**src/rtl/piso_pkg.sv**
```systemverilog
// Shared types and constants for the parametrised PISO serializer.
// The optional parity bit is enabled by defining PISO_SERIALIZER_PARITY_EN.
package piso_pkg;

    localparam int PISO_MIN_W = 2;

    typedef enum logic [1:0] {
        IDLE   = 2'd0,
        SHIFT  = 2'd1,
        PARITY = 2'd2
    } piso_state_e;

    // The counter needs to represent 0..DATA_W.
    function automatic int piso_cnt_w(input int data_w);
        return $clog2(data_w + 1);
    endfunction

endpackage

```
**src/rtl/piso_hold_buf.sv**
```systemverilog
// One-word holding register for piso_serializer.
// Captures a word mid-frame and hands it, or a bypassed input word, to the shifter.
module piso_hold_buf #(
    parameter int DATA_W = 8
) (
    input  logic              clock,
    input  logic              reset_n,
    input  logic [DATA_W-1:0] data,
    input  logic              valid,
    input  logic              frame_done,
    output logic              ready,
    output logic              full,
    output logic              load,
    output logic [DATA_W-1:0] load_word
);

    logic [DATA_W-1:0] hold_q;
    logic              full_q;

    assign ready = !full_q;
    assign full  = full_q;

    // When the shifter is free, a held word wins; otherwise an accepted word bypasses.
    assign load      = frame_done && (full_q || valid);
    assign load_word = full_q ? hold_q : data;

    always_ff @(posedge clock or negedge reset_n) begin
        if (!reset_n) begin
            hold_q <= '0;
            full_q <= 1'b0;
        end else if (frame_done && full_q) begin
            full_q <= 1'b0;
        end else if (valid && !full_q && !frame_done) begin
            hold_q <= data;
            full_q <= 1'b1;
        end
    end

endmodule

```
**src/rtl/piso_serializer.sv**
```systemverilog
// Parametrised parallel-in/serial-out serializer with a one-word holding buffer.
// Define PISO_SERIALIZER_PARITY_EN to append an even-parity bit to every frame.
//
// Input handshake: a word transfers on a rising clock edge where inValid && inReady;
// inReady depends only on registered state, and parallelIn must hold while inValid is high.
module piso_serializer
    import piso_pkg::*;
#(
    parameter  int DATA_W    = 8,
    parameter  bit MSB_FIRST = 1'b0,
    localparam int CNT_W     = piso_cnt_w(DATA_W)
) (
    input  logic              clock,
    input  logic              resetN,
    input  logic [DATA_W-1:0] parallelIn,
    input  logic              inValid,
    output logic              inReady,
    output logic              serialOut,
    output logic              bitValid,
    output logic              frameStart,
    output logic              frameEnd,
    output logic              busy,
    output piso_state_e       state_dbg
);

    generate
        if (DATA_W < PISO_MIN_W) begin : g_bad_width
            $error("piso_serializer: DATA_W must be at least %0d", PISO_MIN_W);
        end
    endgenerate

    localparam logic [CNT_W-1:0] LAST_IDX = CNT_W'(DATA_W - 1);
`ifndef PISO_SERIALIZER_PARITY_EN
    localparam logic [CNT_W-1:0] PENULT_IDX = CNT_W'(DATA_W - 2);
`endif

    piso_state_e       state_q, state_n;
    logic [DATA_W-1:0] sh_q, sh_n;
    logic [CNT_W-1:0]  cnt_q, cnt_n;
    logic              so_q, so_n, bv_q, bv_n, fs_q, fs_n, fe_q, fe_n;
`ifdef PISO_SERIALIZER_PARITY_EN
    logic              par_q, par_n;
`endif
    logic              frame_done, load, hold_full;
    logic [DATA_W-1:0] load_word;

    function automatic logic first_bit(input logic [DATA_W-1:0] w);
        return MSB_FIRST ? w[DATA_W-1] : w[0];
    endfunction

    function automatic logic [DATA_W-1:0] shift_out(input logic [DATA_W-1:0] w);
        return MSB_FIRST ? (w << 1) : (w >> 1);
    endfunction

    // The edge on which the shifter can take a new word without leaving a gap.
`ifdef PISO_SERIALIZER_PARITY_EN
    assign frame_done = (state_q == IDLE) || (state_q == PARITY);
`else
    assign frame_done = (state_q == IDLE) || ((state_q == SHIFT) && (cnt_q == LAST_IDX));
`endif

    piso_hold_buf #(.DATA_W(DATA_W)) u_hold (
        .clock      (clock),
        .reset_n    (resetN),
        .data       (parallelIn),
        .valid      (inValid),
        .frame_done (frame_done),
        .ready      (inReady),
        .full       (hold_full),
        .load       (load),
        .load_word  (load_word)
    );

    always_comb begin
        state_n = state_q;
        sh_n    = sh_q;
        cnt_n   = cnt_q;
        so_n    = 1'b0;
        bv_n    = 1'b0;
        fs_n    = 1'b0;
        fe_n    = 1'b0;
`ifdef PISO_SERIALIZER_PARITY_EN
        par_n   = par_q;
`endif
        if (load) begin
            // The first bit goes out on the load edge, so the shifter keeps only the rest.
            state_n = SHIFT;
            sh_n    = shift_out(load_word);
            cnt_n   = '0;
            so_n    = first_bit(load_word);
            bv_n    = 1'b1;
            fs_n    = 1'b1;
`ifdef PISO_SERIALIZER_PARITY_EN
            par_n   = ^load_word;
`endif
        end else begin
            case (state_q)
                SHIFT: begin
                    if (cnt_q != LAST_IDX) begin
                        sh_n  = shift_out(sh_q);
                        so_n  = first_bit(sh_q);
                        cnt_n = cnt_q + 1'b1;
                        bv_n  = 1'b1;
`ifndef PISO_SERIALIZER_PARITY_EN
                        fe_n  = (cnt_q == PENULT_IDX);
`endif
                    end else begin
`ifdef PISO_SERIALIZER_PARITY_EN
                        state_n = PARITY;
                        so_n    = par_q;
                        bv_n    = 1'b1;
                        fe_n    = 1'b1;
`else
                        state_n = IDLE;
                        cnt_n   = '0;
`endif
                    end
                end
`ifdef PISO_SERIALIZER_PARITY_EN
                PARITY: begin
                    state_n = IDLE;
                    cnt_n   = '0;
                end
`endif
                default: state_n = IDLE;
            endcase
        end
    end

    always_ff @(posedge clock or negedge resetN) begin
        if (!resetN) begin
            state_q <= IDLE;
            sh_q    <= '0;
            cnt_q   <= '0;
            so_q    <= 1'b0;
            bv_q    <= 1'b0;
            fs_q    <= 1'b0;
            fe_q    <= 1'b0;
`ifdef PISO_SERIALIZER_PARITY_EN
            par_q   <= 1'b0;
`endif
        end else begin
            state_q <= state_n;
            sh_q    <= sh_n;
            cnt_q   <= cnt_n;
            so_q    <= so_n;
            bv_q    <= bv_n;
            fs_q    <= fs_n;
            fe_q    <= fe_n;
`ifdef PISO_SERIALIZER_PARITY_EN
            par_q   <= par_n;
`endif
        end
    end

    assign serialOut  = so_q;
    assign bitValid   = bv_q;
    assign frameStart = fs_q;
    assign frameEnd   = fe_q;
    assign busy       = (state_q != IDLE) || hold_full;
    assign state_dbg  = state_q;

endmodule

```
**config.mk**
```make
export PLATFORM = ihp-sg13g2
export DESIGN_NAME = piso_serializer
export DESIGN_NICKNAME = d
export VERILOG_FILES = /design/src/rtl/piso_pkg.sv /design/src/rtl/piso_hold_buf.sv /design/src/rtl/piso_serializer.sv
export SDC_FILE = /design/constraint.sdc
export NUM_CORES = 1
export LEC_CHECK = 0
export BUFFER_PORTS_ARGS = -buffer_cell sg13g2_buf_2
export CORE_AREA = 18 18 81 84
export DETAILED_ROUTE_END_ITERATION = 12
export DIE_AREA = 0 0 99 102
export GPL_TIMING_DRIVEN = 0
export PLACE_DENSITY = 0.86
export SLEW_MARGIN = 5
export SYNTH_ARGS = -nofsm -noshare
export SYNTH_HDL_FRONTEND = slang
export SYNTH_SLANG_ARGS = --single-unit
```
**constraint.sdc**
```tcl
create_clock -name clock -period 2.2 [get_ports clock]
set_input_delay 0.44 -clock clock [delete_from_list [all_inputs] [get_ports clock]]
set_output_delay 0.44 -clock clock [all_outputs]
set_load 0.01 [all_outputs]
```
* Word-level counts from Yosys, hierarchy flattened *
Index checks and enable logic that the tools add are counted.

word-level totals
  output and inout bits = 8
  input bits = 11
  flip-flop bits (word level) = 27
  memory bits (writable) = 0
  memory bits (read-only) = 0
  latch bits = 0
  word-level logic and storage cells = 55
  memories kept = 0

operators by class
  order comparisons = 0
  multiply operators = 0
  $add $sub $neg = 1
  reduce and logical (&&, ||, !) cells = 17
  equality and inequality tests = 5
  muxes and demuxes = 22
  bitwise gates (word level) = 1
  divide/modulo/power cells = 0
  shift operators = 0

operators by type and width
  operator                                                                  number
  8-bit 2-to-1 mux                                                          4
  1-bit 2-to-1 mux                                                          12
  4-bit 2-to-1 mux                                                          3
  4-bit by 3-bit equality test with 1-bit output (second input constant)    2
  2-bit nonzero test                                                        4
  2-bit 2-to-1 mux                                                          3
  1-bit logical AND                                                         5
  4-bit by 1-bit adder with 4-bit output (second input constant)            1
  4-bit by 3-bit inequality test with 1-bit output (second input constant)  1
  2-bit AND reduction                                                       2
  1-bit logical OR                                                          3
  3-bit inequality test (second input constant)                             1
  2-bit by 1-bit equality test with 1-bit output (second input constant)    1
  1-bit zero test                                                           2
  2-bit zero test                                                           1
  1-bit inverter                                                            1

* Depth between registers and ports, before layout *
Gate-level depths: netlist of the first run.

  word-level depth = 7
  mapped depth = 4
  depth with buffers taken out = 3

* By module *
A second synthesis of the first run with hierarchy kept.

second synthesis, totals
  cell total of the unflattened synthesis = 114
  area, all modules = 2278.7 um^2

by module, submodules not included
  module           times used  cells an instance  area each (um^2)  seq. area each (um^2)
  piso_serializer  1           82                 1484.0            783.8
  piso_hold_buf    1           32                 794.7             440.9

* Worst setup path after synthesis of the first run *
No wires, ideal clock.

  path kind = input-to-reg
  start point = input inValid
  end point = register u_hold.hold_q[0]
  data arrival time = 1.014 ns
  required time = 2.078 ns
  stages = 4
  slack = 1.064 ns
  buffers on the path = 1
  library setup time = 0.122 ns
  cell sequence = buf_4 nand3b_1 a21oi_2 mux2_1

on the way
  cells in the longest elaborated chain, start to end = 3

ends and longest elaborated chain
  element                         line                   RTL
  start: declaration              piso_serializer.sv:16  input logic inValid,
  1-bit logical AND (2 in a row)  piso_hold_buf.sv:33    end else if (valid && !full_q && !frame_done) begin
  2-bit AND reduction (no line)   -
  end signal: assignment          piso_hold_buf.sv:34    hold_q <= data;
  end: declaration                piso_hold_buf.sv:17    logic [DATA_W-1:0] hold_q;

No other way between the ends.
A chain may end at the register's enable or synchronous reset.

* Worst setup path after layout of the first run *
  start point = register state_q[0] (netlist: state_dbg[0])
  end point = output busy

on the way
  cells in the longest elaborated chain, start to end = 2

ends and longest elaborated chain
  element                   line                    RTL
  start: declaration        piso_serializer.sv:37   piso_state_e state_q, state_n;
  start signal: assignment  piso_serializer.sv:143  state_q <= state_n;
  2-bit nonzero test        piso_serializer.sv:160  assign busy = (state_q != IDLE) || hold_full;
  1-bit logical OR          piso_serializer.sv:160
  end: declaration          piso_serializer.sv:22   output logic busy,

No other way between the ends.

==> flow_metrics.tcl, run 1 <==
set metrics [dict create \
    status "completed" \
    syn_to_final_growth_pct 12.9 \
    setup_violations 0 \
    hold_buffers 0 \
    crit_path_start "state_dbg[0]" \
    final.setup.tns_ns 0 \
    pwr_density_cell_nw_per_um2 611 \
    ir_worst_vdd_v 0.00290 \
    synth_simple_gate_area_share 0.0871 \
    crit_path_frequent_cell "buf_2" \
    core_area_um2 4010 \
    period_share 0.600 \
    drv_fanout 0 \
    drive_gt1_frac 0.222 \
    tapCellCount 0 \
    synth_comb_area_leader "multiplexers" \
    placed_area_um2 2340 \
    grt_pass1_vias 834 \
    wl_mm 3.49 \
    initial_utilization 0.530 \
    fin_area_um2 2400 \
    tightest_slew_ns 0.294 \
    fmax_mhz 758 \
    fin_ws_ns 0.881 \
    cts_max_path_buffers 2 \
    cts.sinks 25 \
    finalClockSkew_ns 0.00535 \
    worstReg2RegStart "cnt_q[1]" \
    vias_per_cell 6.25 \
    rows 17 \
    ys_types 23 \
    path_cells "buf_2 -> buf_1 -> or2_1 -> buf_2" \
    worst_setup_path_start_kind "flop" \
    syn-instance-count 93 \
    total_leakage_power_nw 116 \
    routedWlPerCell_um 27.7 \
    ys_seq_area_frac 0.576 \
    n_antenna_cell 0 \
    dr.pass1.iters 4 \
    grt_usage 0.0526 \
    slowest_stage "dfrbpq_1" \
    gp_congestion 0.451 \
    synth-xor-area-share 0.0137 \
    cp_max_fo 8 \
    die_area_um2 10100 \
    ant_nets 0 \
    crit_required_ns 1.76 \
    ctsResizeCount 0 \
    rsz0062_at_grt "false" \
    mostFrequentLayoutCells "mux2_1 (28), dfrbpq_1 (25), buf_2 (23), nand2_1 (9), buf_1 (9)" \
    dpl.cell_count 118 \
    portBuffers 17 \
    drt_iter0_markers 49 \
    antenna_found_initial 0 \
    slew_viol_final 0 \
    syn_nets 104 \
    final_common_cell "mux2_1" \
    clock_latency_ns 0.22 \
    synth_compound_area_frac 0.0282 \
    slew_headroom 0.883 \
    crit_path_end_kind "output port" \
    post-place-ws_ns 0.801 \
    yosysWarnings 1 \
    hp-class "flop to flop" \
    cts_made_buffers 5 \
    layoutNonFillerInstCount 126 \
    tritoncts "built" \
    netlist_area_um2 2120 \
    cap_violations 0 \
    hp-start "cnt_q[3]" \
    io_pins 19 \
    synth_area_per_cell_um2 22.8 \
    cp_data_arrival_time_ns 0.88 \
    route.detailed.drc 0 \
    finalCriticalPeriod_ns 1.32 \
    cpPeakStageDelay_ns 0.21 \
    clk_pin_slew_worst_paths_ns 0.08 \
    grt_pass1_wl_mm 5.55 \
    grt_max_degree 9 \
    dpl.hpwl_mm 2.58 \
    post-cts-setup-buffer-count 0 \
    clockRootBuffer "buf_2" \
    path_class "flop to output port" \
    die_w_um 99 \
    grt_remaining_overflow 0 \
    vias 787 \
    nNetsFinal 136 \
    yosys_register_bits 25 \
    cts.htree.levels 2 \
    die_y_um 102 \
    finalHoldViolCount 0 \
    synthMuxAreaShare 0.258 \
]
## per-layer routing
layer	share of wire	GRT usage	wire [µm]
Metal2	0.60	0.144	2090
Metal3	0.40	0.0736	1380
Metal4	0.0043	0	15
Metal5	0	0	0
## cell type report
type                    instances  area, µm²
flip-flops and latches         25       1220
repair buffers                 25        212
clock inverters                 3       16.3
fillers                       196       1610
inverters                       3       16.3
clock buffers                   5       45.4
multi-input cells              60        822
tie cells                       1       7.26
plain buffers                   4       54.4
## metrics by stage
| stage | total power, W | utilization | hold slack [ns] |
|---|---|---|---|
| finish | 0.00146 | 0.598 | 0.301 |
| detailed placement | 0.00132 | 0.583 | 0.289 |
| global route | 0.00153 | 0.598 | 0.324 |
| global placement | 0.00130 | 0.568 | 0.268 |
| floorplan | 0.00121 | - | 0.251 |
| CTS | 0.00147 | 0.598 | 0.299 |
## synthesized netlist by cell type
library cell,count,share of area
nand3_1,1,0.0043
and3_1,1,0.0060
xor2_1,1,0.0068
dfrbpq_1,25,0.58
a21oi_1,1,0.0043
nand3b_1,1,0.0060
buf_2,1,0.0043
xnor2_1,1,0.0068
mux2_2,2,0.019
nor2_1,3,0.010
inv_1,3,0.0077
o21ai_1,4,0.017
nand2_1,9,0.031
nand2b_1,1,0.0043
or2_1,1,0.0043
buf_8,1,0.011
tielo,1,0.0034
buf_1,1,0.0034
a21oi_2,1,0.0068
nor3_1,2,0.0085
mux2_1,28,0.24
buf_4,1,0.0068
and2_1,3,0.013
## registers in the layout, indices dropped and copies added (netlist names)
signal and flops:
bitValid 1, cnt_q 4, frameEnd 1, frameStart 1
serialOut 1, sh_q 7, state_dbg 1, u_hold.full 1
u_hold.hold_q 8
## critical path, delay by kind of cell, from the launching register on
family	cells	cell delay, ns
flip-flops	1	0.21
buffers and inverters	3	0.33
AND/OR/NAND/NOR	1	0.13
## worst paths after layout
| check | endpoint | slack, ns | cells after the start |
|---|---|---|---|
| min reg2reg | frameEnd | 0.30 | 1 |
| max in group asynchronous | sh_q[3] | 1.41 | 3 |
| max | busy | 0.88 | 4 |
| max reg2reg | serialOut | 0.89 | 5 |
| min | frameEnd | 0.30 | 1 |
| min in group asynchronous | state_dbg[0] | 0.67 | 3 |
## cell families after synthesis
| group | Yosys count |
|---|---|
| buffers and inverters | 7 |
| multiplexers | 30 |
| flip-flops | 25 |
| AND/OR/NAND/NOR | 22 |
| AO/OA/AOI/OAI | 6 |
| XOR/XNOR | 2 |
| other | 1 |
## report_power, final
part           internal (W)  switching, W  total, W
combinational      0.000239      0.000145  0.000384
sequential         0.000854     0.0000761  0.000930
clock             0.0000499      0.000101  0.000151
(Power assumes the default switching activity.)
==> run 2: changes to the inputs <==
--- a/config.mk
+++ b/config.mk
@@ -6,11 +6,10 @@
 export NUM_CORES = 1
 export LEC_CHECK = 0
 export BUFFER_PORTS_ARGS = -buffer_cell sg13g2_buf_2
-export CORE_AREA = 18 18 81 84
+export CORE_UTILIZATION = 55
 export DETAILED_ROUTE_END_ITERATION = 12
-export DIE_AREA = 0 0 99 102
 export GPL_TIMING_DRIVEN = 0
-export PLACE_DENSITY = 0.86
+export PLACE_DENSITY = 0.87
 export SLEW_MARGIN = 5
 export SYNTH_ARGS = -nofsm -noshare
 export SYNTH_HDL_FRONTEND = slang
==> constraint.sdc (replaced) <==
create_clock -name clock -period 1.3 [get_ports clock]
set_input_delay 0.26 -clock clock [delete_from_list [all_inputs] [get_ports clock]]
set_output_delay 0.26 -clock clock [all_outputs]
set_load 0.01 [all_outputs]
==> run 2 against run 1 <==
Flip-flop and latch count stayed put. Combinational power is 70% higher. Critical path depth grew 1. Register-to-register slack lost 0.80 ns. Clock power up 64%. Clock skew rose by 0.0021 ns. Sequential power rose by 69%. Utilization rose by 5.2 points. Largest cell class unchanged. Largest power group unchanged.
==> flow_metrics.tcl, run 2 (synthesis gave the netlist of run 1 again) <==
set metrics [dict create \
    power_frac_clock 0.100 \
    crit_buf_inv 2 \
    wl_mm 3.33 \
    vias 805 \
    crit_path_end_kind "flop" \
    routedWlPerCell_um 26.0 \
    initial_utilization 0.572 \
    finalClockSkew_ns 0.00743 \
    rows 16 \
    vias_per_cell 6.29 \
    cap_violations 0 \
    syn_to_final_growth_pct 13.7 \
    path_cells "buf_2 -> buf_1 -> nand3b_1 -> a21oi_2 -> mux2_1" \
    fin_ws_ns 0.0879 \
    drv_fanout 0 \
    cp_max_fo 8 \
    tightest_slew_ns 0.268 \
    cts_made_buffers 5 \
    grt_max_degree 9 \
    hold_ws_ns 0.251 \
    slew_headroom 0.893 \
    grt_usage 0.0561 \
    cts.sinks 25 \
    core_area_um2 3720 \
    switchingPower_w 0.000528 \
    p_int_w 0.00194 \
    setup_violations 0 \
    slew_viol_final 0 \
    pwr_density_cell_nw_per_um2 1020 \
    cp_data_arrival_time_ns 1.30 \
    hp-class "input port to flop" \
    power.share.switching 0.214 \
    grt_pass1_wl_mm 5.51 \
    gp_congestion 0.454 \
    clk_pin_slew_worst_paths_ns 0.08 \
    n_fill_cell 185 \
    cpPeakStageDelay_ns 0.26 \
    status "completed" \
    regMostFlops "u_hold.hold_q" \
    worst_setup_path_start_kind "flop" \
    rsz0062_at_grt "false" \
    nNetsFinal 138 \
    clockRootBuffer "buf_2" \
    crit_family "buffers and inverters" \
    die_area_um2 9440 \
    grt_remaining_overflow 0 \
    antenna_found_initial 0 \
    path_class "flop to flop" \
    clock_latency_ns 0.21 \
    tapCellCount 0 \
    crit_required_ns 1.39 \
    post-place-ws_ns -0.0774 \
    total_leakage_power_nw 95.5 \
    final_common_cell "mux2_1" \
    largestRegisters "u_hold.hold_q: 8 flops, sh_q: 7 flops, cnt_q: 4 flops" \
    cts.htree.levels 2 \
    die_w_um 97.2 \
    final.setup.tns_ns 0 \
    io_pins 19 \
    dr.pass1.iters 4 \
    fmax_mhz 825 \
    ir_worst_vdd_v 0.00647 \
    route.detailed.drc 0 \
    slowest_stage "a21oi_2" \
    finalCriticalPeriod_ns 1.21 \
    combPwrFrac 0.263 \
    dpl.cell_count 118 \
    mostFrequentLayoutCells "mux2_1 (28), buf_2 (25), dfrbpq_1 (25), nand2_1 (9), buf_1 (9)" \
    layoutNonFillerInstCount 128 \
    cts_max_path_buffers 2 \
    dpl.hpwl_mm 2.53 \
    period_share 0.932 \
    n_antenna_cell 0 \
    drive_gt1_frac 0.234 \
    ant_nets 0 \
    p_seq_frac 0.637 \
    tritoncts "built" \
    largest_reg_flops 8 \
    drt_iter0_markers 38 \
    grt_pass1_vias 846 \
    die_y_um 97.2 \
    finalHoldViolCount 0 \
    portBuffers 17 \
]
run 2: what timing repair did:
action                                  4_1_cts  5_1_grt
resized for setup                             0        1
endpoints found under the setup margin        5        7
pin swaps                                     1        1
hold buffers                                  0        0
setup buffers                                 1        1
run 2: path summary, 6_finish.rpt:
| check | from | to | slack, ns | cells after the start |
|---|---|---|---|---|
| worst max-delay path | state_dbg[0] | u_hold.hold_q[0] | 0.09 | 5 |
| worst min-delay path | parallelIn[5] | u_hold.hold_q[5] | 0.25 | 2 |
| worst max register to register | state_dbg[0] | u_hold.hold_q[0] | 0.09 | 5 |
| worst min register to register | cnt_q[3] | frameEnd | 0.30 | 1 |
| max in group asynchronous | resetN | frameStart | 0.65 | 3 |
| min in group asynchronous | resetN | sh_q[3] | 0.51 | 3 |
run 2: final cells by class:
cell class | instances | area (µm²) | share of cell area
buffer | 4 | 54.4 | 0.0225
clock buffer | 5 | 45.4 | 0.0188
clock inverter | 3 | 16.3 | 0.00676
inverter | 3 | 16.3 | 0.00676
multi-input combinational | 60 | 822 | 0.340
sequential | 25 | 1220 | 0.507
tie | 1 | 7.26 | 0.00300
timing repair buffer | 27 | 230 | 0.0953
run 2: per-stage QoR:
stage	area, µm²	util	power (W)
after floorplan	2120	-	0.00206
after global placement	2280	0.613	0.00219
after detailed placement	2340	0.629	0.00224
after CTS	2410	0.647	0.00248
after global routing	2420	0.650	0.00260
final	2420	0.650	0.00247
run 2: routing by layer:
metal	vias up	share of wire	wire (µm)	global-route usage
Metal5	-	0	0	0
Metal4	0	0.021	70	0.00159
Metal3	20	0.38	1280	0.0722
Metal2	380	0.59	1980	0.164
Metal1	405	-	-	-
run 2: power groups by stage:
| stage | registers [W] | logic (W) | clock network, W |
|---|---|---|---|
| 2_1_floorplan | 0.00156 | 0.000492 | 0 |
| 3_3_place_gp | 0.00158 | 0.000607 | 0 |
| 3_5_place_dp | 0.00160 | 0.000638 | 0 |
| 4_1_cts | 0.00158 | 0.000648 | 0.000255 |
| 5_1_grt | 0.00160 | 0.000712 | 0.000292 |
| 6_report | 0.00157 | 0.000651 | 0.000247 |
==> run 3: changes to the inputs <==
--- a/config.mk
+++ b/config.mk
@@ -5,11 +5,12 @@
 export SDC_FILE = /design/constraint.sdc
 export NUM_CORES = 1
 export LEC_CHECK = 0
-export BUFFER_PORTS_ARGS = -buffer_cell sg13g2_buf_2
-export CORE_UTILIZATION = 55
+export CORE_AREA = 18 18 81 84
 export DETAILED_ROUTE_END_ITERATION = 12
+export DIE_AREA = 0 0 99 102
+export DONT_BUFFER_PORTS = 1
 export GPL_TIMING_DRIVEN = 0
-export PLACE_DENSITY = 0.87
+export PLACE_DENSITY = 0.8
 export SLEW_MARGIN = 5
 export SYNTH_ARGS = -nofsm -noshare
 export SYNTH_HDL_FRONTEND = slang
==> run 3 against run 2 <==
Fmax is 2.6% higher. Clock skew is 0.0069 ns higher. Count of clock-buffer cells in the layout stayed put. Clock power hardly changed. Wire length is 5.9% lower. Non-clock buffer count is 23 lower. Hold slack worse by 0.11 ns. Combinational power is 11% lower. Flip-flop and latch count stayed put. Utilization is 9.7 points lower. Via count is 14% lower.
==> flow_metrics.tcl, run 3 (synthesis gave the netlist of run 1 again) <==
set metrics [dict create \
    vias_per_cell 6.56 \
    ir_worst_vdd_v 0.00708 \
    finalHoldViolCount 0 \
    finalCriticalPeriod_ns 1.18 \
    worst_setup_path_start_kind "flop" \
    dr.pass1.iters 4 \
    drive_gt1_frac 0.114 \
    largestRegisters "u_hold.hold_q: 8 flops, sh_q: 7 flops, cnt_q: 4 flops" \
    cp_max_fo 8 \
    n_antenna_cell 0 \
    period_share 0.909 \
    die_y_um 102 \
    rsz0062_at_grt "false" \
    final_common_cell "mux2_1" \
    mostFrequentLayoutCells "mux2_1 (28), dfrbpq_1 (25), nand2_1 (9), buf_2 (7), inv_1 (6)" \
    worstRegToRegCells 5 \
    setup_violations 0 \
    path_class "flop to flop" \
    vias 689 \
    status "completed" \
    ant_nets 0 \
    grt_remaining_overflow 0 \
    tightest_slew_ns 0.281 \
    antenna_found_initial 0 \
    core_area_um2 4010 \
    r2r_slack_ns 0.12 \
    gp_congestion 0.463 \
    finalClockSkew_ns 0.0143 \
    clk_pin_slew_worst_paths_ns 0.08 \
    drt_iter0_markers 51 \
    initial_utilization 0.530 \
    grt_pass1_wl_mm 5.02 \
    nNetsFinal 115 \
    grt_max_degree 26 \
    cp_data_arrival_time_ns 1.27 \
    portBuffers 0 \
    slew_headroom 0.888 \
    routedWlPerCell_um 29.9 \
    syn_to_final_growth_pct 4.36 \
    fin_area_um2 2220 \
    grt_usage 0.0485 \
    hp-class "input port to async pin" \
    cts_made_buffers 5 \
    regMostFlops "u_hold.hold_q" \
    cts_max_path_buffers 2 \
    io_pins 19 \
    cts.sinks 25 \
    grt_pass1_vias 733 \
    pwr_density_cell_nw_per_um2 1090 \
    wl_mm 3.14 \
    largest_reg_flops 8 \
    clockRootBuffer "buf_2" \
    fmax_mhz 846 \
    drv_fanout 0 \
    hold_ws_ns 0.140 \
    tapCellCount 0 \
    die_area_um2 10100 \
    cts.htree.levels 2 \
    cap_violations 0 \
    reg2reg_to "u_hold.hold_q[1]" \
    die_w_um 99 \
    route.detailed.drc 0 \
    crit_required_ns 1.39 \
    dpl.hpwl_mm 2.27 \
    rows 17 \
    total_leakage_power_nw 124 \
    slew_viol_final 0 \
    placed_area_um2 2150 \
    tritoncts "built" \
    worstReg2RegStart "state_dbg[0]" \
    clock_latency_ns 0.21 \
    crit_path_end_kind "flop" \
]
-- run 3: routing by layer --
metal / vias to the layer above / wire length [µm] / global-route usage
Metal5: - / 0 / 0
Metal4: 0 / 48 / 0
Metal3: 12 / 1290 / 0.0710
Metal2: 315 / 1800 / 0.129
Metal1: 362 / - / -
-- run 3: worst max-delay path, stage by stage, from the launching register on --
cell and delay (ns):
dfrbpq_1 0.23, buf_2 0.10, buf_1 0.15, nand3b_1 0.13, a21oi_2 0.24, mux2_1 0.21
-- run 3: metrics by stage --
step | TNS, ns | instances | util | setup WS (ns) | power [W]
after CTS | 0 | 105 | 0.552 | 0.0465 | 0.00242
final | 0 | 105 | 0.553 | 0.118 | 0.00241
after floorplan | 0 | 93 | - | 0.344 | 0.00206
after global placement | 0 | 93 | 0.530 | 0.229 | 0.00214
after detailed placement | -0.0374 | 96 | 0.535 | -0.00913 | 0.00218
after global routing | 0 | 105 | 0.553 | 0.00362 | 0.00253
-- run 3: how the worst max path moves through the flow --
stage,from,end,slack (ns)
floorplan,inValid,u_hold.hold_q[0],0.34
global placement,inValid,u_hold.hold_q[5],0.23
detailed placement,cnt_q[1],sh_q[0],-0.009
CTS,cnt_q[1],sh_q[0],0.05
global route,state_dbg[0],u_hold.hold_q[7],0.004
finish,state_dbg[0],u_hold.hold_q[1],0.12
-- run 3: final cells by class --
| class | count | area, µm² |
|---|---|---|
| sequential | 25 | 1220 |
| buffer | 4 | 54.4 |
| timing repair buffer | 4 | 30.8 |
| clock inverter | 3 | 16.3 |
| clock buffer | 5 | 45.4 |
| inverter | 3 | 16.3 |
| multi-input combinational | 60 | 822 |
| fill | 210 | 1790 |
| tie | 1 | 7.26 |
-- run 3: power breakdown --
part,internal (W),switching (W)
combinational,0.000373,0.000205
clock,0.0000844,0.000165
sequential,0.00145,0.000138
-- run 3: what timing repair did --
item	4_1_cts	5_1_grt
pin swaps	1	0
gates resized for setup	0	1
setup buffers	1	0
cloned	0	0
hold buffers	0	0
setup endpoints to repair	5	5
